The PDK used here is IHP SG13G2 with a modified .lib file: the timing, capacitance and power values were changed, while the .lef, .gds and wire RC files are unchanged. All results below are for the modified .lib, and differ from what the original PDK gives.

<file path="config.mk">
export PLATFORM = ihp-sg13g2
export DESIGN_NAME = key_action_scheduler_flat
export DESIGN_NICKNAME = d
export VERILOG_FILES = /design/src/rtl/kof_pkg.sv /design/src/rtl/key_action_scheduler_if.sv /design/src/rtl/player_action.sv /design/src/rtl/scan_parser.sv /design/src/rtl/key_action_scheduler.sv /design/src/flat_wrapper.sv
export SDC_FILE = /design/constraint.sdc
export NUM_CORES = 1
export LEC_CHECK = 0
export ABC_CLOCK_PERIOD_IN_PS = 1900
export BUFFER_PORTS_ARGS = -buffer_cell sg13g2_buf_4
export CAP_MARGIN = 40
export CORE_MARGIN = 25
export CORE_UTILIZATION = 55
export DETAILED_ROUTE_END_ITERATION = 7
export HOLD_SLACK_MARGIN = 0.05
export LIB_FILES = /design/modified/sg13g2_stdcell_typ_1p20V_25C.lib
export PLACE_DENSITY_LB_ADDON = 0.08
export SYNTH_ARGS = -nofsm -noshare
export SYNTH_HDL_FRONTEND = slang
export SYNTH_SLANG_ARGS = --single-unit
</file>
<file path="constraint.sdc">
create_clock -name clk -period 1.9 [get_ports clk]
set_input_delay 0.38 -clock clk [delete_from_list [all_inputs] [get_ports clk]]
set_output_delay 0.38 -clock clk [all_outputs]
set_load 0.005 [all_outputs]
</file>
<file path="src/rtl/kof_pkg.sv">
`default_nettype none
// ----------------------------------------------------------------------------
// kof_pkg : action encodings, PS/2 prefix bytes and the two-player key map
// Rev 1.0
// ----------------------------------------------------------------------------
package kof_pkg;

  typedef enum logic [1:0] {
    ACT_NONE   = 2'b00,
    ACT_LEFT   = 2'b01,
    ACT_RIGHT  = 2'b10,
    ACT_ATTACK = 2'b11
  } action_t;

  localparam logic [7:0] c_PREFIX_EXT = 8'hE0;
  localparam logic [7:0] c_PREFIX_BRK = 8'hF0;

  localparam logic [7:0] c_P1_LEFT    = 8'h1C;
  localparam logic [7:0] c_P1_RIGHT   = 8'h23;
  localparam logic [7:0] c_P1_ATTACK  = 8'h3B;

  localparam logic [7:0] c_P2_LEFT    = 8'h6B;
  localparam logic [7:0] c_P2_RIGHT   = 8'h74;
  localparam logic [7:0] c_P2_ATTACK  = 8'h75;

  // Extended bytes look up only the P2 map, plain bytes only the P1 map.
  function automatic action_t map_key(input logic [7:0] b, input logic is_ext);
    action_t r;
    r = ACT_NONE;
    if (is_ext) begin
      case (b)
        c_P2_LEFT:   r = ACT_LEFT;
        c_P2_RIGHT:  r = ACT_RIGHT;
        c_P2_ATTACK: r = ACT_ATTACK;
        default:     r = ACT_NONE;
      endcase
    end else begin
      case (b)
        c_P1_LEFT:   r = ACT_LEFT;
        c_P1_RIGHT:  r = ACT_RIGHT;
        c_P1_ATTACK: r = ACT_ATTACK;
        default:     r = ACT_NONE;
      endcase
    end
    return r;
  endfunction

endpackage
`default_nettype wire

</file>
<file path="src/rtl/key_action_scheduler_if.sv">
`default_nettype none
// ----------------------------------------------------------------------------
// key_action_scheduler_if : scan-code input and per-player action output bus
// Rev 1.0
// ----------------------------------------------------------------------------
interface key_action_scheduler_if;

  logic [7:0] code;
  logic       code_valid;
  logic       tick;
  logic [1:0] p1_action;
  logic [1:0] p2_action;
  logic       action_valid;

  modport master (
    output code, code_valid, tick,
    input  p1_action, p2_action, action_valid
  );

  modport slave (
    input  code, code_valid, tick,
    output p1_action, p2_action, action_valid
  );

endinterface
`default_nettype wire

</file>
<file path="src/rtl/player_action.sv">
`default_nettype none
// ----------------------------------------------------------------------------
// player_action : held-key tracking, direction resolve and attack cooldown
// Rev 1.0
// ----------------------------------------------------------------------------
module player_action
  import kof_pkg::*;
#(
  parameter int COOLDOWN = 4
)
(
  input  logic    clk,
  input  logic    rst,
  input  logic    i_tick,
  input  action_t i_key,
  input  logic    i_is_break,
  output action_t o_action
);

  localparam logic [3:0] c_COOL_LOAD = 4'(COOLDOWN - 1);

  logic       r_held_left;
  logic       r_held_right;
  logic       r_held_attack;
  action_t    r_last_dir;
  logic [3:0] r_cool;
  action_t    r_action;

  action_t    w_dir;
  action_t    w_next_action;
  logic       w_fire;

  always_comb begin
    w_dir = ACT_NONE;
    if (r_held_left && r_held_right) w_dir = r_last_dir;
    else if (r_held_left)            w_dir = ACT_LEFT;
    else if (r_held_right)           w_dir = ACT_RIGHT;
    w_fire        = r_held_attack && (r_cool == 4'd0);
    w_next_action = w_fire ? ACT_ATTACK : w_dir;
  end

  always_ff @(posedge clk or posedge rst) begin
    if (rst) begin
      r_held_left   <= 1'b0;
      r_held_right  <= 1'b0;
      r_held_attack <= 1'b0;
      r_last_dir    <= ACT_LEFT;
      r_cool        <= 4'd0;
      r_action      <= ACT_NONE;
    end else begin
      case (i_key)
        ACT_LEFT: begin
          r_held_left <= !i_is_break;
          if (!i_is_break) r_last_dir <= ACT_LEFT;
        end
        ACT_RIGHT: begin
          r_held_right <= !i_is_break;
          if (!i_is_break) r_last_dir <= ACT_RIGHT;
        end
        ACT_ATTACK: r_held_attack <= !i_is_break;
        default: ;
      endcase
      // Tick samples the held state from before this edge; a same-cycle key waits.
      if (i_tick) begin
        r_action <= w_next_action;
        if (w_fire)              r_cool <= c_COOL_LOAD;
        else if (r_cool != 4'd0) r_cool <= r_cool - 4'd1;
      end
    end
  end

  assign o_action = r_action;

endmodule
`default_nettype wire

</file>
<file path="src/rtl/scan_parser.sv">
`default_nettype none
// ----------------------------------------------------------------------------
// scan_parser : PS/2 E0/F0 prefix tracker, flags each completed make or break
// Rev 1.0
// ----------------------------------------------------------------------------
module scan_parser
  import kof_pkg::*;
(
  input  logic       clk,
  input  logic       rst,
  input  logic [7:0] i_code,
  input  logic       i_code_valid,
  output logic       o_done,
  output logic       o_is_break,
  output logic       o_is_ext,
  output logic [7:0] o_byte
);

  typedef enum logic [1:0] {
    IDLE    = 2'd0,
    BRK     = 2'd1,
    EXT     = 2'd2,
    EXT_BRK = 2'd3
  } state_t;

  state_t r_state;
  state_t w_state_nxt;

  always_ff @(posedge clk or posedge rst) begin
    if (rst) r_state <= IDLE;
    else     r_state <= w_state_nxt;
  end

  always_comb begin
    w_state_nxt = r_state;
    o_done      = 1'b0;
    o_is_break  = 1'b0;
    o_is_ext    = 1'b0;
    o_byte      = i_code;
    if (i_code_valid) begin
      if (i_code == c_PREFIX_BRK) begin
        w_state_nxt = (r_state == EXT || r_state == EXT_BRK) ? EXT_BRK : BRK;
      end else if (i_code == c_PREFIX_EXT && r_state != EXT) begin
        // A fresh E0 drops any pending break and starts a new extended code.
        w_state_nxt = EXT;
      end else begin
        w_state_nxt = IDLE;
        o_done      = 1'b1;
        o_is_break  = (r_state == BRK) || (r_state == EXT_BRK);
        o_is_ext    = (r_state == EXT) || (r_state == EXT_BRK);
      end
    end
  end

endmodule
`default_nettype wire

</file>
<file path="src/rtl/key_action_scheduler.sv">
`default_nettype none
// ----------------------------------------------------------------------------
// key_action_scheduler : turns PS/2 scan codes into per-frame two-player actions
// Rev 1.0
// ----------------------------------------------------------------------------
module key_action_scheduler
  import kof_pkg::*;
#(
  parameter int COOLDOWN = 4
)
(
  input  logic                  clk,
  input  logic                  rst,
  key_action_scheduler_if.slave bus
);

  logic       w_done;
  logic       w_is_break;
  logic       w_is_ext;
  logic [7:0] w_byte;
  action_t    w_mapped;
  action_t    w_key [2];
  action_t    w_action [2];
  logic       r_action_valid;

  scan_parser u_parser (
    .clk          (clk),
    .rst          (rst),
    .i_code       (bus.code),
    .i_code_valid (bus.code_valid),
    .o_done       (w_done),
    .o_is_break   (w_is_break),
    .o_is_ext     (w_is_ext),
    .o_byte       (w_byte)
  );

  always_comb begin
    w_mapped = w_done ? map_key(w_byte, w_is_ext) : ACT_NONE;
    w_key[0] = w_is_ext ? ACT_NONE : w_mapped;
    w_key[1] = w_is_ext ? w_mapped : ACT_NONE;
  end

  generate
    for (genvar gi = 0; gi < 2; gi++) begin : g_player
      player_action #(
        .COOLDOWN (COOLDOWN)
      ) u_player (
        .clk        (clk),
        .rst        (rst),
        .i_tick     (bus.tick),
        .i_key      (w_key[gi]),
        .i_is_break (w_is_break),
        .o_action   (w_action[gi])
      );
    end
  endgenerate

  always_ff @(posedge clk or posedge rst) begin
    if (rst) r_action_valid <= 1'b0;
    else     r_action_valid <= bus.tick;
  end

  assign bus.p1_action    = w_action[0];
  assign bus.p2_action    = w_action[1];
  assign bus.action_valid = r_action_valid;

endmodule
`default_nettype wire
</file>
<file path="src/flat_wrapper.sv">
// flat-port wrapper written by rule: the top's interface ports become plain ports
module key_action_scheduler_flat import kof_pkg::*;
#(
  parameter int COOLDOWN = 4
)
  (clk, rst, bus_code, bus_code_valid, bus_tick, bus_p1_action, bus_p2_action, bus_action_valid);
  key_action_scheduler_if bus_i ();
  input  logic clk;
  input  logic rst;
  input wire logic [$bits(bus_i.code)-1:0] bus_code;
  input wire logic [$bits(bus_i.code_valid)-1:0] bus_code_valid;
  input wire logic [$bits(bus_i.tick)-1:0] bus_tick;
  output wire logic [$bits(bus_i.p1_action)-1:0] bus_p1_action;
  output wire logic [$bits(bus_i.p2_action)-1:0] bus_p2_action;
  output wire logic [$bits(bus_i.action_valid)-1:0] bus_action_valid;
  assign bus_i.code = bus_code;
  assign bus_i.code_valid = bus_code_valid;
  assign bus_i.tick = bus_tick;
  assign bus_p1_action = bus_i.p1_action;
  assign bus_p2_action = bus_i.p2_action;
  assign bus_action_valid = bus_i.action_valid;
  key_action_scheduler #(.COOLDOWN(COOLDOWN)) u_core (.clk(clk), .rst(rst), .bus(bus_i));
endmodule
</file>
<file path="ihp-sg13g2_excerpts/config.mk">
# Excerpt of ihp-sg13g2/config.mk
# The design's config.mk overrides what is set with ?=.
export DONT_USE_CELLS += \
sg13g2_lgcp_1 \
sg13g2_sighold \
sg13g2_slgcp_1 \
sg13g2_dfrbp_2
export MIN_ROUTING_LAYER    ?= Metal2
export MAX_ROUTING_LAYER    ?= Metal5
</file>
<file path="ihp-sg13g2_excerpts/tech.lef">
# Excerpt of ihp-sg13g2/lef/sg13g2_tech.lef
LAYER Metal2
  TYPE ROUTING ;
  DIRECTION VERTICAL ;
  PITCH 0.48 ;
  WIDTH 0.20 ;
END Metal2
LAYER Metal3
  TYPE ROUTING ;
  DIRECTION HORIZONTAL ;
  PITCH 0.42 ;
  WIDTH 0.20 ;
END Metal3
LAYER Metal4
  TYPE ROUTING ;
  DIRECTION VERTICAL ;
  PITCH 0.48 ;
  WIDTH 0.20 ;
END Metal4
LAYER Metal5
  TYPE ROUTING ;
  DIRECTION HORIZONTAL ;
  PITCH 0.42 ;
  WIDTH 0.20 ;
END Metal5
# Excerpt of ihp-sg13g2/lef/sg13g2_stdcell.lef
SITE CoreSite
  CLASS CORE ;
  SIZE 0.48 BY 3.78 ;
END CoreSite
</file>
<file path="ihp-sg13g2_excerpts/setRC.tcl">
# Excerpt of ihp-sg13g2/setRC.tcl
# kohm/um and pF/um, for estimates until the routed wires are extracted.
set_layer_rc -layer Metal2 -resistance 2.53519E-03 -capacitance 1.69121E-04
set_layer_rc -layer Metal3 -resistance 1.54329E-03 -capacitance 1.82832E-04
set_layer_rc -layer Metal4 -resistance 6.31424E-04 -capacitance 1.66454E-04
set_layer_rc -layer Metal5 -resistance 6.84051E-04 -capacitance 8.57431E-05
set_wire_rc -signal -resistance 2.07259E-03 -capacitance 1.73072E-04
set_wire_rc -clock -resistance 2.48603E-03 -capacitance 1.44812E-04
</file>
<file path="ihp-sg13g2_excerpts/modified/cells.lib">
/* modified .lib: these are not the original PDK's values */
/* An excerpt, not the whole library; the values are the modified ones that the flow read. It holds,
   for a selection of cell families, the type with the most total area after synthesis (run 1). Some
   cells of the worst setup path after synthesis (run 1) are included. Some of that path's arcs have
   their delay table, with only the index points near the path's slews and loads. Where several
   tables fit an arc's edges, the slowest sets its delay; tables that set no delay on this path are
   left out. Further tables are examples, with their first few index points only. Other cells,
   attributes and tables are omitted. */
/* /design/modified/sg13g2_stdcell_typ_1p20V_25C.lib (modified) */
library (sg13g2_stdcell_typ_1p20V_25C) {
  delay_model : table_lookup;
  capacitive_load_unit (1,pf);
  leakage_power_unit : "1pW";
  time_unit : "1ns";
  voltage_unit : "1V";
  nom_voltage : 1.2;
  power_lut_template (POWER_7x7ds1) {
    variable_1 : input_transition_time;
    variable_2 : total_output_net_capacitance;
  }
  lu_table_template (TIMING_DELAY_7x7ds1) {
    variable_1 : input_net_transition;
    variable_2 : total_output_net_capacitance;
  }
  power_lut_template (passive_POWER_7x1ds1) {
    variable_1 : input_transition_time;
  }
  cell (sg13g2_a21o_1) {
    area : 12.7008;
    cell_leakage_power : 167.794;
    pin (X) {
      direction : "output";
      function : "((A1*A2)+B1)";
      max_capacitance : 0.3;
      timing () {
        related_pin : "A1";
        timing_sense : positive_unate;
        timing_type : combinational;
        cell_rise (TIMING_DELAY_7x7ds1) {
          index_1 ("0.0186, 0.0966, 0.174");
          index_2 ("0.001, 0.0234, 0.039");
          values ( \
            "0.077538, 0.145402, 0.187654", \
            "0.111977, 0.179961, 0.222193", \
            "0.136384, 0.205446, 0.247711" \
          );
        }
      }
    }
    pin (A1) {
      direction : "input";
      capacitance : 0.00396767;
    }
    pin (A2) {
      direction : "input";
      capacitance : 0.00409872;
    }
    pin (B1) {
      direction : "input";
      capacitance : 0.00384218;
    }
  }
  cell (sg13g2_and3_1) {
    area : 12.7008;
    cell_leakage_power : 190.661;
    pin (X) {
      direction : "output";
      function : "(A*B*C)";
      max_capacitance : 0.3;
      timing () {
        related_pin : "A";
        timing_sense : positive_unate;
        timing_type : combinational;
        cell_rise (TIMING_DELAY_7x7ds1) {
          index_1 ("0.0186, 0.0966, 0.174");
          index_2 ("0.001, 0.0234");
          values ( \
            "0.0872034, 0.160543", \
            "0.118049, 0.191883", \
            "0.140504, 0.215827" \
          );
        }
      }
    }
    pin (A) {
      direction : "input";
      capacitance : 0.00289072;
    }
    pin (B) {
      direction : "input";
      capacitance : 0.00286643;
    }
    pin (C) {
      direction : "input";
      capacitance : 0.00287563;
    }
  }
  cell (sg13g2_buf_8) {
    area : 23.5872;
    cell_leakage_power : 491.81;
    pin (X) {
      direction : "output";
      function : "A";
      max_capacitance : 2.4;
      timing () {
        related_pin : "A";
        timing_sense : positive_unate;
        timing_type : combinational;
        cell_rise (TIMING_DELAY_7x7ds1) {
          index_1 ("0.0186, 0.0966, 0.174");
          index_2 ("0.001, 0.1872");
          values ( \
            "0.0933036, 0.214947", \
            "0.156443, 0.280051", \
            "0.197521, 0.324408" \
          );
        }
      }
    }
    pin (A) {
      direction : "input";
      capacitance : 0.00959367;
    }
  }
  cell (sg13g2_dfrbpq_1) {
    area : 48.9888;
    cell_leakage_power : 673.881;
    pin (Q) {
      direction : "output";
      function : "IQ";
      max_capacitance : 0.3;
      timing () {
        related_pin : "CLK";
        timing_sense : non_unate;
        timing_type : rising_edge;
        cell_rise (TIMING_DELAY_7x7ds1) {
          index_1 ("0.0186, 0.0966, 0.174");
          index_2 ("0.001, 0.0234");
          values ( \
            "0.215711, 0.305747", \
            "0.267559, 0.358389", \
            "0.302982, 0.393645" \
          );
        }
      }
    }
    pin (CLK) {
      direction : "input";
      capacitance : 0.00299125;
      internal_power () {
        rise_power (passive_POWER_7x1ds1) {
          index_1 ("0.0186, 0.0966");
          values ( \
            "0.0164597, 0.0158841" \
          );
        }
      }
    }
    pin (D) {
      direction : "input";
      capacitance : 0.00153319;
    }
    pin (RESET_B) {
      direction : "input";
      capacitance : 0.00549359;
    }
    ff (IQ,IQN) {
      clear : "RESET_B'";
      clocked_on : "CLK";
      next_state : "D";
    }
  }
  cell (sg13g2_inv_1) {
    area : 5.4432;
    cell_leakage_power : 81.9042;
    pin (Y) {
      direction : "output";
      function : "!(A)";
      max_capacitance : 0.3;
      timing () {
        related_pin : "A";
        timing_sense : negative_unate;
        timing_type : combinational;
        cell_rise (TIMING_DELAY_7x7ds1) {
          index_1 ("0.0186, 0.0966, 0.174");
          index_2 ("0.001, 0.0234");
          values ( \
            "0.0207703, 0.0857459", \
            "0.0402317, 0.128653", \
            "0.0499539, 0.16264" \
          );
        }
      }
    }
    pin (A) {
      direction : "input";
      capacitance : 0.00326889;
    }
  }
  cell (sg13g2_mux2_1) {
    area : 18.144;
    cell_leakage_power : 221.705;
    pin (X) {
      direction : "output";
      function : "(!S*A0)+(S*A1)";
      max_capacitance : 0.3;
      timing () {
        related_pin : "S";
        timing_sense : negative_unate;
        timing_type : combinational;
        when : "(A0 * !A1)";
        cell_fall (TIMING_DELAY_7x7ds1) {
          index_1 ("0.0966, 0.174");
          index_2 ("0.001, 0.0234");
          values ( \
            "0.159953, 0.221337", \
            "0.179737, 0.241012" \
          );
        }
      }
      internal_power () {
        related_pin : "S";
        rise_power (POWER_7x7ds1) {
          index_1 ("0.0186, 0.0966, 0.174");
          index_2 ("0.001, 0.0234");
          values ( \
            "0.0117998, 0.0122946", \
            "0.0116811, 0.0121507", \
            "0.0116405, 0.0120181" \
          );
        }
      }
    }
    pin (A0) {
      direction : "input";
      capacitance : 0.00308641;
    }
    pin (A1) {
      direction : "input";
      capacitance : 0.00320192;
    }
    pin (S) {
      direction : "input";
      capacitance : 0.00560584;
    }
  }
  cell (sg13g2_nand4_1) {
    area : 10.8864;
    cell_leakage_power : 108.97;
    pin (Y) {
      direction : "output";
      function : "!(A*B*C*D)";
      max_capacitance : 0.3;
      timing () {
        related_pin : "C";
        timing_sense : negative_unate;
        timing_type : combinational;
        cell_fall (TIMING_DELAY_7x7ds1) {
          index_1 ("0.0966, 0.174");
          index_2 ("0.001, 0.0234");
          values ( \
            "0.117421, 0.321554", \
            "0.137495, 0.35075" \
          );
        }
      }
    }
    pin (A) {
      direction : "input";
      capacitance : 0.00396202;
    }
    pin (B) {
      direction : "input";
      capacitance : 0.00415427;
    }
    pin (C) {
      direction : "input";
      capacitance : 0.00418012;
    }
    pin (D) {
      direction : "input";
      capacitance : 0.00413909;
    }
  }
  cell (sg13g2_nor2_1) {
    area : 7.2576;
    pin (Y) {
      direction : "output";
      function : "!(A+B)";
      max_capacitance : 0.3;
      timing () {
        related_pin : "A";
        timing_sense : negative_unate;
        timing_type : combinational;
        cell_rise (TIMING_DELAY_7x7ds1) {
          index_1 ("0.174, 0.3294, 0.6408");
          index_2 ("0.001, 0.0234");
          values ( \
            "0.128688, 0.379161", \
            "0.154496, 0.457501", \
            "0.185604, 0.581762" \
          );
        }
      }
    }
    pin (A) {
      direction : "input";
      capacitance : 0.00319271;
    }
    pin (B) {
      direction : "input";
      capacitance : 0.00306501;
    }
  }
  cell (sg13g2_nor2b_1) {
    area : 9.072;
    cell_leakage_power : 174.546;
    pin (Y) {
      direction : "output";
      function : "!(A+!B_N)";
      max_capacitance : 0.3;
    }
    pin (A) {
      direction : "input";
      capacitance : 0.00306965;
    }
    pin (B_N) {
      direction : "input";
      capacitance : 0.00237923;
    }
  }
  cell (sg13g2_nor2b_2) {
    area : 12.7008;
    pin (Y) {
      direction : "output";
      function : "!(A+!B_N)";
      max_capacitance : 0.6;
      timing () {
        related_pin : "B_N";
        timing_sense : positive_unate;
        timing_type : combinational;
        cell_rise (TIMING_DELAY_7x7ds1) {
          index_1 ("0.0186, 0.0966");
          index_2 ("0.001, 0.0468");
          values ( \
            "0.128834, 0.35093", \
            "0.191198, 0.413488" \
          );
        }
      }
    }
    pin (A) {
      direction : "input";
      capacitance : 0.00595523;
    }
    pin (B_N) {
      direction : "input";
      capacitance : 0.00281449;
    }
  }
  cell (sg13g2_o21ai_1) {
    area : 9.072;
    cell_leakage_power : 155.767;
    pin (Y) {
      direction : "output";
      function : "!((A1+A2)*B1)";
      max_capacitance : 0.3;
      timing () {
        related_pin : "A1";
        timing_sense : negative_unate;
        timing_type : combinational;
        cell_rise (TIMING_DELAY_7x7ds1) {
          index_1 ("0.0186, 0.0966, 0.174");
          index_2 ("0.001, 0.0234");
          values ( \
            "0.0995938, 0.333204", \
            "0.142069, 0.381488", \
            "0.169687, 0.42281" \
          );
        }
      }
      internal_power () {
        related_pin : "B1";
        rise_power (POWER_7x7ds1) {
          index_1 ("0.0186, 0.0966, 0.174");
          index_2 ("0.001, 0.0234");
          values ( \
            "0.00271004, 0.00353186", \
            "0.00246462, 0.00315416", \
            "0.00270189, 0.00292268" \
          );
        }
      }
    }
    pin (A1) {
      direction : "input";
      capacitance : 0.00445045;
    }
    pin (A2) {
      direction : "input";
      capacitance : 0.00440959;
    }
    pin (B1) {
      direction : "input";
      capacitance : 0.00423671;
    }
  }
}
</file>
The following results are with the modified .lib, not the original.
After elaboration in Yosys (flattened, before gate mapping)
Cells that the tools add are included.
W data, S select, Z words.
{ "totals": {"inputBits": 12, "out_inout_bits": 5, "wordCells": 92, "ff_bits": 25} }
{ "op_classes": {"eq_ne": 22, "mux": 34, "reduce_logical": 20, "add_sub_neg": 2} }
{ "op_table": {"columns": ["cell", "count"], "rows": [
  ["$mux W2", 17],
  ["$eq A8 B7 Y1 const B", 3],
  ["$eq A8 B6 Y1 const B", 2],
  ["$eq A8 B8 Y1 const B", 2],
  ["$mux W4", 4],
  ["$eq A2 B2 Y1 const B", 6],
  ["$pmux W2 S3", 2],
  ["$ne A2 B2 Y1 const B", 5],
  ["$mux W1", 9],
  ["$eq A8 B5 Y1 const B", 1],
  ["$logic_not A4 Y1", 2],
  ["$pmux W2 S2", 2],
  ["$reduce_bool A2 Y1", 4],
  ["$reduce_bool A4 Y1", 2],
  ["$sub A4 B1 Y4 const B", 2],
  ["$eq A2 B1 Y1 const B", 3],
  ["$reduce_and A3 Y1", 2],
  ["$logic_and A1 B1 Y1", 5],
  ["$reduce_and A2 Y1", 2],
  ["$logic_or A1 B1 Y1", 2],
  ["$logic_not A1 Y1", 1]
]} }

Longest topological paths before layout
Gate-level depths: netlist (run 1).
{ "depth": {"ltp_word": 11, "ltp_mapped": 5, "ltp_nobuf": 4} }

Cells and area by module
From an unflattened synthesis (run 1), not the netlist that was laid out.
{ "unflattened": {"hier_cells": 155, "hier_area_um2": 2411.3} }
{ "modules_own_cells": {"columns": ["mod", "cells_per_inst", "area_each_um2", "n_inst", "seq_area_each_um2"], "rows": [
  ["player_action", 52, 896.3, 2, 538.9],
  ["scan_parser", 30, 339.3, 1, 98.0],
  ["key_action_scheduler", 21, 279.3, 1, 49.0]
]} }

Worst setup path after synthesis (run 1)
OpenSTA, ideal clock, no wires.
{ "synth_path": {"path_type": "input port to flip-flop", "from": "input bus_code_valid", "to": "register u_core.g_player[0].u_player.r_held_left", "cell_stages": 5, "required_ns": 1.731, "setup_slack_ns": 0.413, "t_arrival_ns": 1.318, "setup_time_ns": 0.169, "n_path_buf": 1, "path_cell_list": "buf_8 > nor2b_2 > nand4_1 > nor2_1 > mux2_1"} }
{ "synth_via": {"elab_chain_len": 5, "elab_cells_between_ends": 8, "cone_classes": "1 x eq/ne; 6 x mux; 1 x reduce/logical"} }
{ "synth_rtl": {"columns": ["item", "line", "source"], "rows": [
  ["from (decl)", "flat_wrapper.sv:11", "input wire logic [$bits(bus_i.code_valid)-1:0] bus_code_valid;"],
  ["$mux W1", "scan_parser.sv:40", "if (i_code_valid) begin"],
  ["$mux W2", "kof_pkg.sv:30", "if (is_ext) begin"],
  ["$mux W2", "key_action_scheduler.sv:38", "w_mapped = w_done ? map_key(w_byte, w_is_ext) : ACT_NONE;"],
  ["$mux W2", "key_action_scheduler.sv:39", "w_key[0] = w_is_ext ? ACT_NONE : w_mapped;"],
  ["$eq A2 B1 Y1", "player_action.sv:51", "case (i_key)"],
  ["to (signal assigned)", "player_action.sv:53", "r_held_left <= !i_is_break;"],
  ["to (decl)", "player_action.sv:22", "logic r_held_left;"]
]} }
Parallel ways exist; a longest one is shown, timed or not.
A chain may end at the register's enable or synchronous reset.

Final worst setup path (run 1)
{ "layout_path": {"from": "register u_core.u_parser.r_state[0]", "to": "register u_core.g_player[1].u_player.r_last_dir[1]"} }
{ "layout_via": {"elab_chain_len": 11, "elab_cells_between_ends": 26, "cone_classes": "8 x eq/ne; 13 x mux; 5 x reduce/logical"} }
{ "layout_rtl": {"columns": ["item", "line", "source"], "rows": [
  ["from (decl)", "scan_parser.sv:26", "state_t r_state;"],
  ["from (signal assigned)", "scan_parser.sv:31", "else r_state <= w_state_nxt;"],
  ["$eq A2 B2 Y1, or another cell as far along", "scan_parser.sv:50", "o_is_ext = (r_state == EXT) || (r_state == EXT_BRK);"],
  ["$logic_or A1 B1 Y1 or $logic_and A1 B1 Y1 (tied branches)", "scan_parser.sv:50, scan_parser.sv:43", null],
  ["$mux W1", "scan_parser.sv:43", "end else if (i_code == c_PREFIX_EXT && r_state != EXT) begin"],
  ["$mux W1", "scan_parser.sv:41", "if (i_code == c_PREFIX_BRK) begin"],
  ["$mux W1", "scan_parser.sv:40", null],
  ["$mux W2", "kof_pkg.sv:30", null],
  ["$mux W2", "key_action_scheduler.sv:38", null],
  ["$mux W2", "key_action_scheduler.sv:40", "w_key[1] = w_is_ext ? w_mapped : ACT_NONE;"],
  ["$eq A2 B1 Y1 or $eq A2 B2 Y1 (tied branches)", "player_action.sv:51", null],
  ["$ne A2 B2 Y1 (no line) or $reduce_bool A2 Y1 (tied branches)", null, null],
  ["$reduce_and A3 Y1 (no line)", null, null],
  ["to (signal assigned)", "player_action.sv:47", "r_last_dir <= ACT_LEFT;"],
  ["to (signal assigned)", "player_action.sv:54", "if (!i_is_break) r_last_dir <= ACT_LEFT;"],
  ["to (signal assigned)", "player_action.sv:58", "if (!i_is_break) r_last_dir <= ACT_RIGHT;"],
  ["to (decl)", "player_action.sv:25", "action_t r_last_dir;"]
]} }
Parallel ways exist; a longest one is shown, timed or not.

Cells and area after synthesis (run 1), for the excerpt's cell types
{ "synth_cells_by_type": {"columns": ["cell", "count", "total_area_um2"], "rows": [
  ["dfrbpq_1", 25, 1224.7],
  ["mux2_1", 7, 127.0],
  ["o21ai_1", 12, 108.9],
  ["nor2b_1", 8, 72.6],
  ["a21o_1", 5, 63.5],
  ["inv_1", 11, 59.9],
  ["nand4_1", 5, 54.4],
  ["nor2_1", 6, 43.5],
  ["and3_1", 2, 25.4],
  ["buf_8", 1, 23.6],
  ["nor2b_2", 1, 12.7],
  ["other types (10)", 38, 360.9],
  ["all cells", 121, 2177.1]
]} }

Worst setup path after synthesis (run 1), arc by arc
OpenSTA, ideal clock, no wires.
{ "synth_launch": {"path_type": "input port to flip-flop", "input_arrival_ns": 0.3800} }
{ "synth_arcs": {"columns": ["cell", "arc", "edge_in_out", "in_slew_ns", "output_load_pF", "arc_delay_ns"], "rows": [
  ["buf_8", "A->X", "rise->rise", 0.0000, 0.0337, 0.0995],
  ["nor2b_2", "B_N->Y", "rise->rise", 0.0490, 0.0144, 0.2183],
  ["nand4_1", "C->Y", "rise->fall", 0.1275, 0.0149, 0.2541],
  ["nor2_1", "A->Y", "fall->rise", 0.2236, 0.0057, 0.1925],
  ["mux2_1", "S->X", "rise->fall", 0.1440, 0.0015, 0.1736]
]} }
{ "synth_path_end": {"t_arrival_ns": 1.3179, "required_ns": 1.7310, "setup_slack_ns": 0.4131} }

The following results are with the modified .lib, not the original.
==> results of run 1 <==
cells by family after synthesis:
logic type	Yosys count
buffers and inverters	12
and+or+nand+nor	52
DFF	25
AOI/OAI and AO/OA	25
muxes	7
final timing paths:
kind	from	end	slack [ns]
max	u_core.u_parser.r_state[0]	u_core.g_player[1].u_player.r_last_dir[1]	0.32
min	bus_tick	u_core.bus.action_valid	0.14
max reg2reg	u_core.u_parser.r_state[0]	u_core.g_player[1].u_player.r_last_dir[1]	0.32
min reg2reg	u_core.g_player[0].u_player.o_action[0]	u_core.g_player[0].u_player.o_action[0]	0.43
max in group asynchronous	rst	u_core.g_player[0].u_player.r_cool[3]	1.06
min in group asynchronous	rst	u_core.bus.action_valid	0.43
per-stage QoR:
stage	util [%]	cells
final	65.7	148
after floorplan	-	121
after CTS	65.7	148
after global placement	64.1	140
after global routing	65.7	148
after detailed placement	64.1	140
cell type report:
class                           instances  area [um2]
Fill cell                             186        1290
Timing Repair Buffer                   20         265
Clock buffer                            5        45.4
Inverter                               11        59.9
Clock inverter                          3        16.3
Multi-Input combinational cell         84         869
Sequential cell                        25        1220
power breakdown:
group          total [W]  switching, W  internal, W
Clock           0.000192      0.000115    0.0000769
Sequential       0.00110     0.0000141      0.00109
Combinational  0.0000966     0.0000436    0.0000530
routing by layer:
layer	global-route usage (%)	routed length (um)	vias up	part of all wire, %
Metal4	0	90	0	2.6
Metal2	11.1	1890	432	54
Metal3	6.47	1530	20	44
Metal5	0	0	-	0
Metal1	-	-	503	-
sequential cells by signal (all words and copies together), names as in the netlist:
name / flops
u_core.u_parser.r_state: 2
u_core.g_player.u_player.r_held_left: 2
u_core.g_player.u_player.r_cool: 8
u_core.g_player.u_player.o_action: 4
u_core.bus.action_valid: 1
u_core.g_player.u_player.r_last_dir: 4
u_core.g_player.u_player.r_held_right: 2
u_core.g_player.u_player.r_held_attack: 2
critical path, stage by stage, from the launching register on:
cell,delay (ns)
dfrbpq_1,0.39
nor2_1,0.28
nand4_1,0.34
o21ai_1,0.29
o21ai_1,0.12
placed cells by master, fill, tap and decap left out, types with 2 or more instances in the layout:
cell type / Yosys / final
nand2b_1: 4 / 4
nand2_1: 6 / 6
nand3_1: 5 / 5
nor2b_1: 8 / 8
nand3b_1: 3 / 3
o21ai_1: 12 / 12
mux2_1: 7 / 7
inv_1: 11 / 14
nand4_1: 5 / 5
and3_1: 2 / 2
a21oi_1: 4 / 4
and2_1: 2 / 2
nor2_1: 6 / 6
dfrbpq_1: 25 / 25
buf_1: 0 / 2
a21o_1: 5 / 5
buf_4: 0 / 16
nor4_1: 2 / 2
a22oi_1: 4 / 4
buf_2: 0 / 7
nor3_1: 7 / 7
==> run_results.csv, run 1 <==
group,metric,value,unit
cts,cts_tree,"done",
floorplan,io_pins,17,
power_and_ir_drop,finalPower,0.00139,W
yosys,synthDistinctLibCells,21,
worst_setup_path,critPathKind,"reg2reg",
yosys,synth-xor-area-share,0,%
cts,cts_sinks,25,
floorplan,die_area,12800,um2
cts,postCtsResizedCells,0,
yosys,ys_warn_count,1,
hold_path,hp-class,"in2reg",
yosys,avgSynthCellArea,18.0,um2
floorplan,start_util,57.7,%
layout,n_antenna_cell,0,
detailed_routing,ant_nets,0,
cts,cts_root_buf,"buf_2",
yosys,synth_nets,133,
floorplan,dieWidth,113,um
place,dp_slack,0.167,ns
worst_setup_path,crit_path_max_fanout,7,
cts,path_clk_slew,0.13,ns
yosys,synth_area_leaders,"dfrbpq_1, mux2_1, o21ai_1, nor2b_1, a21o_1",
yosys,muxShareOfSynthArea,5.83,%
detailed_routing,vias,955,
yosys,ys.flop_type,"dfrbpq_1",
yosys,synth_common_cells,"dfrbpq_1, o21ai_1, inv_1",
layout,final_layout_size_suffix_gt1_share,16.2,%
timing,drv_fanout,0,
timing,drv_slew,0,
yosys,yosysSeqAreaShare,56.3,%
timing,setup_viol,0,
timing,fin_setup_tns,0,ns
detailed_routing,drc,0,
detailed_routing,drt-total-wl,3.51,mm
yosys,ys_seq_elements,25,
global_routing,grt_pass1_vias,924,
floorplan,fp-row-count,16,
power_and_ir_drop,leakage,103,nW
global_routing,grt_pass1_wl,5.78,mm
place,postPlaceCellArea,2420,um2
timing,skew,0.00366,ns
power_and_ir_drop,ir_worst_vdd,0.00252,V
timing,whs,0.137,ns
hold_path,hold_path_depth,1,
detailed_routing,vias_per_cell,6.45,
outcome,outcome,"completed",
global_routing,track_usage,4.25,%
cts,ctsHoldBuffers,0,
worst_setup_path,critPathRequiredTime,2.12,ns
global_routing,grt_max_degree,9,
yosys,syn_area,2180,um2
detailed_routing,first_pass_iters,4,
worst_setup_path,r2r_cells,4,
cts,cts_made_buffers,5,
job,drv_cap,0,
yosys,synth_compound_area_share,11.6,%
timing,min_period,1.58,ns
global_routing,grt_overflow,0,
power_and_ir_drop,pwr_density_cell,560,nW/um2
yosys,synthCells,121,
floorplan,coreArea,3770,um2
yosys,yosysTopAreaCell,"dfrbpq_1",
place,io_buffers,16,
timing,worst_pin_slew,0.449,ns
cts,postCtsSetupBuffers,0,
cts,h-tree-depth,2,
detailed_routing,drt_iter0_markers,54,
layout,final_area,2480,um2
worst_setup_path,crit_path_end_kind,"flop",
timing,finalCritPeriodShare,83.0,%
floorplan,fp.dieH,113,um
layout,area_delta_synth_final,13.9,%
timing,setup_slack,0.324,ns
worst_setup_path,arrival,1.79,ns
timing,rsz0062_at_grt,"false",
global_routing,antenna_found_initial,0,
timing,hold_viol,0,
cts,clockBufferDepth,2,
yosys,synth_top_area_share,56.3,%
timing,maxSlewHeadroom,82.1,%
worst_setup_path,cp-start-kind,"flop",
yosys,yosysMostFrequentCell,"dfrbpq_1",
floorplan,n_tap_cell,0,
detailed_routing,wl_per_cell,23.7,um
yosys,synth_comb_area_leader,"simple AND/OR/NAND/NOR gates",
layout,final_nets,159,
place,gp_congestion,0.495,
cts,clk_latency,0.38,ns
timing,max_freq,634,MHz
place,hpwl,2.80,mm
yosys,yosys.area_share.simple,22.5,%
No activity file was read; power rests on OpenSTA's default activity.
==> run 2, diff against run 1 <==
ABC_CLOCK_PERIOD_IN_PS = 1300   (was 1900)
CORE_UTILIZATION = 50   (was 55)
clock period = 1.3 ns   (was 1.9 ns; I/O delays follow)
The following results are with the modified .lib, not the original.
==> run_results.csv, run 2 (synthesis results as in run 1) <==
group,metric,value,unit
outcome,outcome,"completed",
cts,cts_sinks,25,
cts,cts_tree,"done",
layout,largest_register,"u_core.g_player.u_player.r_cool",
global_routing,antenna_found_initial,0,
layout,final_area,2650,um2
layout,area_delta_synth_final,21.7,%
worst_setup_path,arrival,1.48,ns
cts,path_clk_slew,0.12,ns
floorplan,die_area,13500,um2
layout,n_antenna_cell,0,
worst_setup_path,reg2reg_slack,0.04,ns
timing,setup_viol,0,
place,io_buffers,16,
worst_setup_path,r2r_end,"u_core.g_player[0].u_player.r_last_dir[1]",
floorplan,fp-row-count,17,
detailed_routing,vias_per_cell,6.20,
detailed_routing,drt-total-wl,3.83,mm
floorplan,n_tap_cell,0,
floorplan,coreArea,4190,um2
floorplan,dieWidth,116,um
cts,cts_root_buf,"buf_2",
timing,worst_pin_slew,0.295,ns
timing,skew,0.00671,ns
detailed_routing,wl_per_cell,23.3,um
hold_path,worstHoldStart,"bus_code[4]",
layout,largest_register_ffs,8,
timing,rsz0062_at_grt,"true",
layout,layout_commonest_cell,"dfrbpq_1",
floorplan,start_util,51.9,%
hold_path,hold_path_end,"u_core.u_parser.r_state[0]",
worst_setup_path,r2r_cells,4,
hold_path,hp-class,"in2reg",
worst_setup_path,crit_path_max_fanout,4,
power_and_ir_drop,ir_worst_vdd,0.00390,V
power_and_ir_drop,leakage,119,nW
cts,clockBufferDepth,2,
timing,drv_slew,0,
detailed_routing,metal2_length,1.99,mm
worst_setup_path,reg2reg_from,"u_core.u_parser.r_state[1]",
detailed_routing,first_pass_iters,4,
layout,multi_input_area,896,um2
timing,finalCritPeriodShare,96.6,%
floorplan,io_pins,17,
worst_setup_path,max_stage_delay,0.33,ns
floorplan,fp.dieH,116,um
detailed_routing,wl_metal4,187,um
global_routing,grt_overflow,0,
timing,max_freq,796,MHz
layout,regArea,1230,um2
hold_path,hold_path_depth,3,
global_routing,grt_pass1_wl,6.31,mm
timing,hold_viol,0,
worst_setup_path,cp-start-kind,"flop",
detailed_routing,ant_nets,0,
global_routing,grt_max_degree,9,
power_and_ir_drop,pwr_density_cell,774,nW/um2
detailed_routing,drt_iter0_markers,57,
global_routing,track_usage,4.17,%
layout,final_core_util,63.1,%
cts,h-tree-depth,2,
job,drv_cap,0,
place,postPlaceCellArea,2530,um2
cts,clk_latency,0.38,ns
timing,drv_fanout,0,
worst_setup_path,cp_slowest_cell,"dfrbpq_2",
layout,mostFrequentLayoutCells,"dfrbpq_1, buf_4, buf_1, inv_1, o21ai_1",
worst_setup_path,cp.depth,4,
timing,maxSlewHeadroom,88.2,%
worst_setup_path,crit_chain,"nor2_2 -> nand4_1 -> o21ai_1 -> nand3_1",
worst_setup_path,crit_path_end_kind,"flop",
worst_setup_path,cp.buffers_inverters,0,
worst_setup_path,cp_top_family,"simple AND/OR/NAND/NOR gates",
place,gp_congestion,0.503,
layout,final_nets,175,
global_routing,grt_pass1_vias,1005,
detailed_routing,vias,1016,
detailed_routing,drc,0,
layout,fill_cells,218,
worst_setup_path,critPathRequiredTime,1.52,ns
detailed_routing,dr_wl_metal3,1.65,mm
place,hpwl,3.08,mm
cts,cts_made_buffers,5,
timing,min_period,1.26,ns
worst_setup_path,critPathKind,"reg2reg",
layout,final_layout_size_suffix_gt1_share,19.5,%
==> run 2: cell types whose count changed in the layout (fill, tap and decap cells not counted), sizes merged <==
cell	previous run	this run
buf	25	40
dlygate4sd3	0	1
==> run 2: routing by layer <==
layer,vias to the layer above,global-route usage (%),part of all wire [%]
Metal1,532,-,-
Metal2,453,10.8,52
Metal3,31,6.34,43
Metal4,0,0,4.9
Metal5,-,0,0
==> run 2: layout make-up <==
cell class                 count  area share [%]
clock inverter                 3           0.616
inverter                      11            2.26
sequential                    25            46.4
clock buffer                   5            1.71
timing repair buffer          36            15.2
multi-input combinational     84            33.8
==> run 2: worst max-delay path by stage <==
stage	slack [ns]	to	startpoint
5_1_grt	-0.04	u_core.g_player[0].u_player.r_last_dir[1]	u_core.u_parser.r_state[1]
6_report	0.04	u_core.g_player[0].u_player.r_last_dir[1]	u_core.u_parser.r_state[1]
3_3_place_gp	-0.15	u_core.g_player[1].u_player.r_last_dir[0]	bus_code[1]
3_5_place_dp	-0.26	u_core.g_player[1].u_player.r_last_dir[1]	bus_code[5]
2_1_floorplan	-0.02	u_core.g_player[0].u_player.r_held_attack	bus_code_valid
4_1_cts	0.001	u_core.g_player[0].u_player.r_last_dir[1]	u_core.u_parser.r_state[1]
==> run 2: power breakdown <==
group,switching [W],total [W],internal (W)
Sequential,0.0000223,0.00161,0.00159
Clock,0.000165,0.000277,0.000112
Combinational,0.0000703,0.000160,0.0000897
==> run 2: through the flow <==
stage          total power, W  setup TNS [ns]  setup slack [ns]  hold WS [ns]  std cells
6_report              0.00205               0            0.0436         0.187        164
5_1_grt               0.00211          -0.110           -0.0431         0.144        164
4_1_cts               0.00206               0           0.00136         0.164        163
3_5_place_dp          0.00181           -1.93            -0.260         0.388        153
3_3_place_gp          0.00181           -1.33            -0.153         0.386        153
2_1_floorplan         0.00174         -0.0448           -0.0235         0.304        121
==> run 2: repair_timing <==
item | CTS | global route
gates resized for setup | 2 | 4
hold buffers | 1 | 0
setup buffers | 1 | 1
endpoints found under the setup margin | 5 | 7
pin swaps | 3 | 5
hold endpoints to repair | 1 | 0
==> run 2: worst reg2reg max path, delay by kind of cell (launching register included) <==
family | cells | stage delay (ns)
compound gates | 1 | 0.27
simple gates | 3 | 0.50
flops | 1 | 0.33
==> run 3, diff against run 2 <==
CORE_UTILIZATION = 51   (was 50)
SYNTH_HIERARCHICAL = 1   (was default)
The following results are with the modified .lib, not the original.
==> run_results.csv, run 3 <==
group,metric,value,unit
outcome,outcome,"finished, violations left",
outcome,violations,"setup timing",
timing,setup_slack,-0.583,ns
yosys,yosysSeqAreaShare,50.8,%
layout,mostFrequentLayoutCells,"buf_1, dfrbpq_1, buf_4, nand2b_1, nand2_1",
power_and_ir_drop,ir_worst_vdd,0.00304,V
cts,cts_tree,"done",
layout,n_antenna_cell,0,
hold_path,hp-class,"in2reg",
hold_path,hold_path_depth,3,
detailed_routing,vias_per_cell,5.90,
global_routing,grt_pass1_vias,1207,
yosys,ys_warn_count,7,
place,postPlaceCellArea,2860,um2
worst_setup_path,arrival,2.08,ns
power_and_ir_drop,finalPower,0.00204,W
floorplan,n_tap_cell,0,
detailed_routing,metal2_length,2.28,mm
timing,maxSlewHeadroom,82.8,%
yosys,synth_top_area_share,50.8,%
cts,path_clk_slew,0.13,ns
worst_setup_path,cp-start-kind,"flop",
timing,drv_slew,0,
detailed_routing,drt_iter0_markers,54,
layout,largest_register_ffs,8,
cts,h-tree-depth,2,
layout,final_nets,219,
place,gp_congestion,0.487,
timing,hold_viol,0,
detailed_routing,drc,0,
detailed_routing,wl_metal4,137,um
yosys,yosysTopAreaCell,"dfrbpq_1",
cts,cts_sinks,25,
floorplan,coreArea,4380,um2
yosys,synth_common_cells,"dfrbpq_1, nand2_1, nand2b_1",
cts,clk_latency,0.38,ns
detailed_routing,first_pass_iters,4,
floorplan,fp.dieH,119,um
cts,clockBufferDepth,2,
layout,layout_commonest_cell,"buf_1",
layout,area_delta_synth_final,24.7,%
floorplan,start_util,55.1,%
place,dp_cells,195,
layout,largest_register,"u_core/g_player.u_player/r_cool",
yosys,synthDistinctLibCells,25,
yosys,syn_area,2410,um2
global_routing,grt_max_degree,9,
detailed_routing,drt-total-wl,4.19,mm
worst_setup_path,crit_path_end_kind,"flop",
worst_setup_path,critPathKind,"reg2reg",
yosys,yosysMostFrequentCell,"dfrbpq_1",
worst_setup_path,critPathRequiredTime,1.50,ns
timing,whs,0.152,ns
floorplan,io_pins,17,
yosys,avgSynthCellArea,15.6,um2
power_and_ir_drop,leakage,112,nW
timing,worst_pin_slew,0.431,ns
floorplan,die_area,14100,um2
timing,rsz0062_at_grt,"true",
layout,final_cell_count_no_fill,208,
worst_setup_path,r2r_cells,9,
detailed_routing,dr_wl_metal3,1.78,mm
power_and_ir_drop,pwr_density_cell,679,nW/um2
yosys,synth_nets,167,
detailed_routing,ant_nets,0,
global_routing,track_usage,4.26,%
timing,min_period,1.88,ns
layout,final_area,3010,um2
worst_setup_path,crit_path_max_fanout,3,
timing,max_freq,531,MHz
global_routing,grt_pass1_wl,6.72,mm
global_routing,antenna_found_initial,0,
detailed_routing,vias,1228,
detailed_routing,wl_per_cell,20.2,um
cts,cts_root_buf,"buf_2",
cts,cts_made_buffers,5,
timing,skew,0.0132,ns
yosys,synth_area_leaders,"dfrbpq_1, nand2b_1, nand2_1, o21ai_1, nor2_1",
yosys,ys.flop_type,"dfrbpq_1",
timing,drv_fanout,0,
timing,finalCritPeriodShare,145,%
timing,setup_viol,10,
floorplan,dieWidth,119,um
floorplan,fp-row-count,17,
yosys,ys_seq_elements,25,
place,hpwl,3.25,mm
job,drv_cap,0,
layout,final_layout_size_suffix_gt1_share,25.5,%
place,io_buffers,16,
yosys,synthCells,155,
global_routing,grt_overflow,0,
==> run 3: cell types whose count changed after synthesis, sizes merged, moves of 5 or more <==
cell / previous run / this run
nand2: 6 / 19
nand3: 5 / 10
nor2: 6 / 17
nand2b: 4 / 18
buf: 1 / 8
mux2: 7 / 0
==> run 3: metal layers <==
| metal | share of wire, % | global-route usage [%] |
|---|---|---|
| Metal3 | 42 | 6.78 |
| Metal5 | 0 | 0 |
| Metal4 | 3.3 | 0 |
| Metal2 | 54 | 10.7 |
==> run 3: worst paths after layout <==
| path | from | end | slack, ns |
|---|---|---|---|
| setup / recovery | u_core/u_parser/r_state[0] | u_core/g_player[1].u_player/r_held_left | -0.58 |
| hold / removal | bus_code_valid | u_core/u_parser/r_state[1] | 0.15 |
| setup reg to reg | u_core/u_parser/r_state[0] | u_core/g_player[1].u_player/r_held_left | -0.58 |
| hold reg to reg | u_core/g_player[1].u_player/r_cool[3] | u_core/g_player[1].u_player/r_cool[3] | 0.46 |
| max in group asynchronous | rst | u_core/g_player[0].u_player/r_cool[3] | 0.62 |
| min in group asynchronous | rst | u_core/bus.action_valid | 0.17 |
==> run 3: power by group <==
part	switching (W)	internal [W]
clock	0.000165	0.000112
combinational	0.0000671	0.0000949
sequential	0.0000191	0.00158
==> run 3: critical path, cell delays in order, from the launching register on <==
cell	delay [ns]
dfrbpq_2	0.31
or2_1	0.12
or2_1	0.12
a21oi_2	0.06
nand2b_1	0.08
buf_1	0.16
nor4_2	0.30
buf_2	0.27
nand2b_1	0.12
o21ai_1	0.16
==> run 3: cells by family after synthesis <==
| logic type | count (synthesis) | synth area share [%] |
|---|---|---|
| and+or+nand+nor | 90 | 35.3 |
| DFF | 25 | 50.8 |
| AOI/OAI and AO/OA | 24 | 9.70 |
| buffers and inverters | 16 | 4.21 |
==> run 3: timing repair <==
action | CTS | global route
resized for setup | 3 | 9
hold buffers | 1 | 0
gates cloned | 0 | 0
hold endpoints to repair | 1 | 0
setup endpoints to repair | 10 | 10
pin swaps | 11 | 7
setup buffers | 4 | 0
==> run 3: area by class of cell <==
cell class / instances / area [um2]
Clock inverter: 3 / 16.3
Fill cell: 214 / 1370
Inverter: 8 / 43.5
Multi-Input combinational cell: 114 / 1130
Clock buffer: 5 / 45.4
Sequential cell: 25 / 1230
Timing Repair Buffer: 53 / 546
==> run 3: metrics by stage <==
stage / utilization [%] / TNS [ns] / worst slack (ns)
2_1_floorplan: - / -2.91 / -0.335
3_3_place_gp: 65.2 / -4.99 / -0.565
3_5_place_dp: 65.2 / -5.71 / -0.654
4_1_cts: 67.8 / -5.22 / -0.562
5_1_grt: 68.6 / -6.59 / -0.710
6_report: 68.6 / -5.33 / -0.583
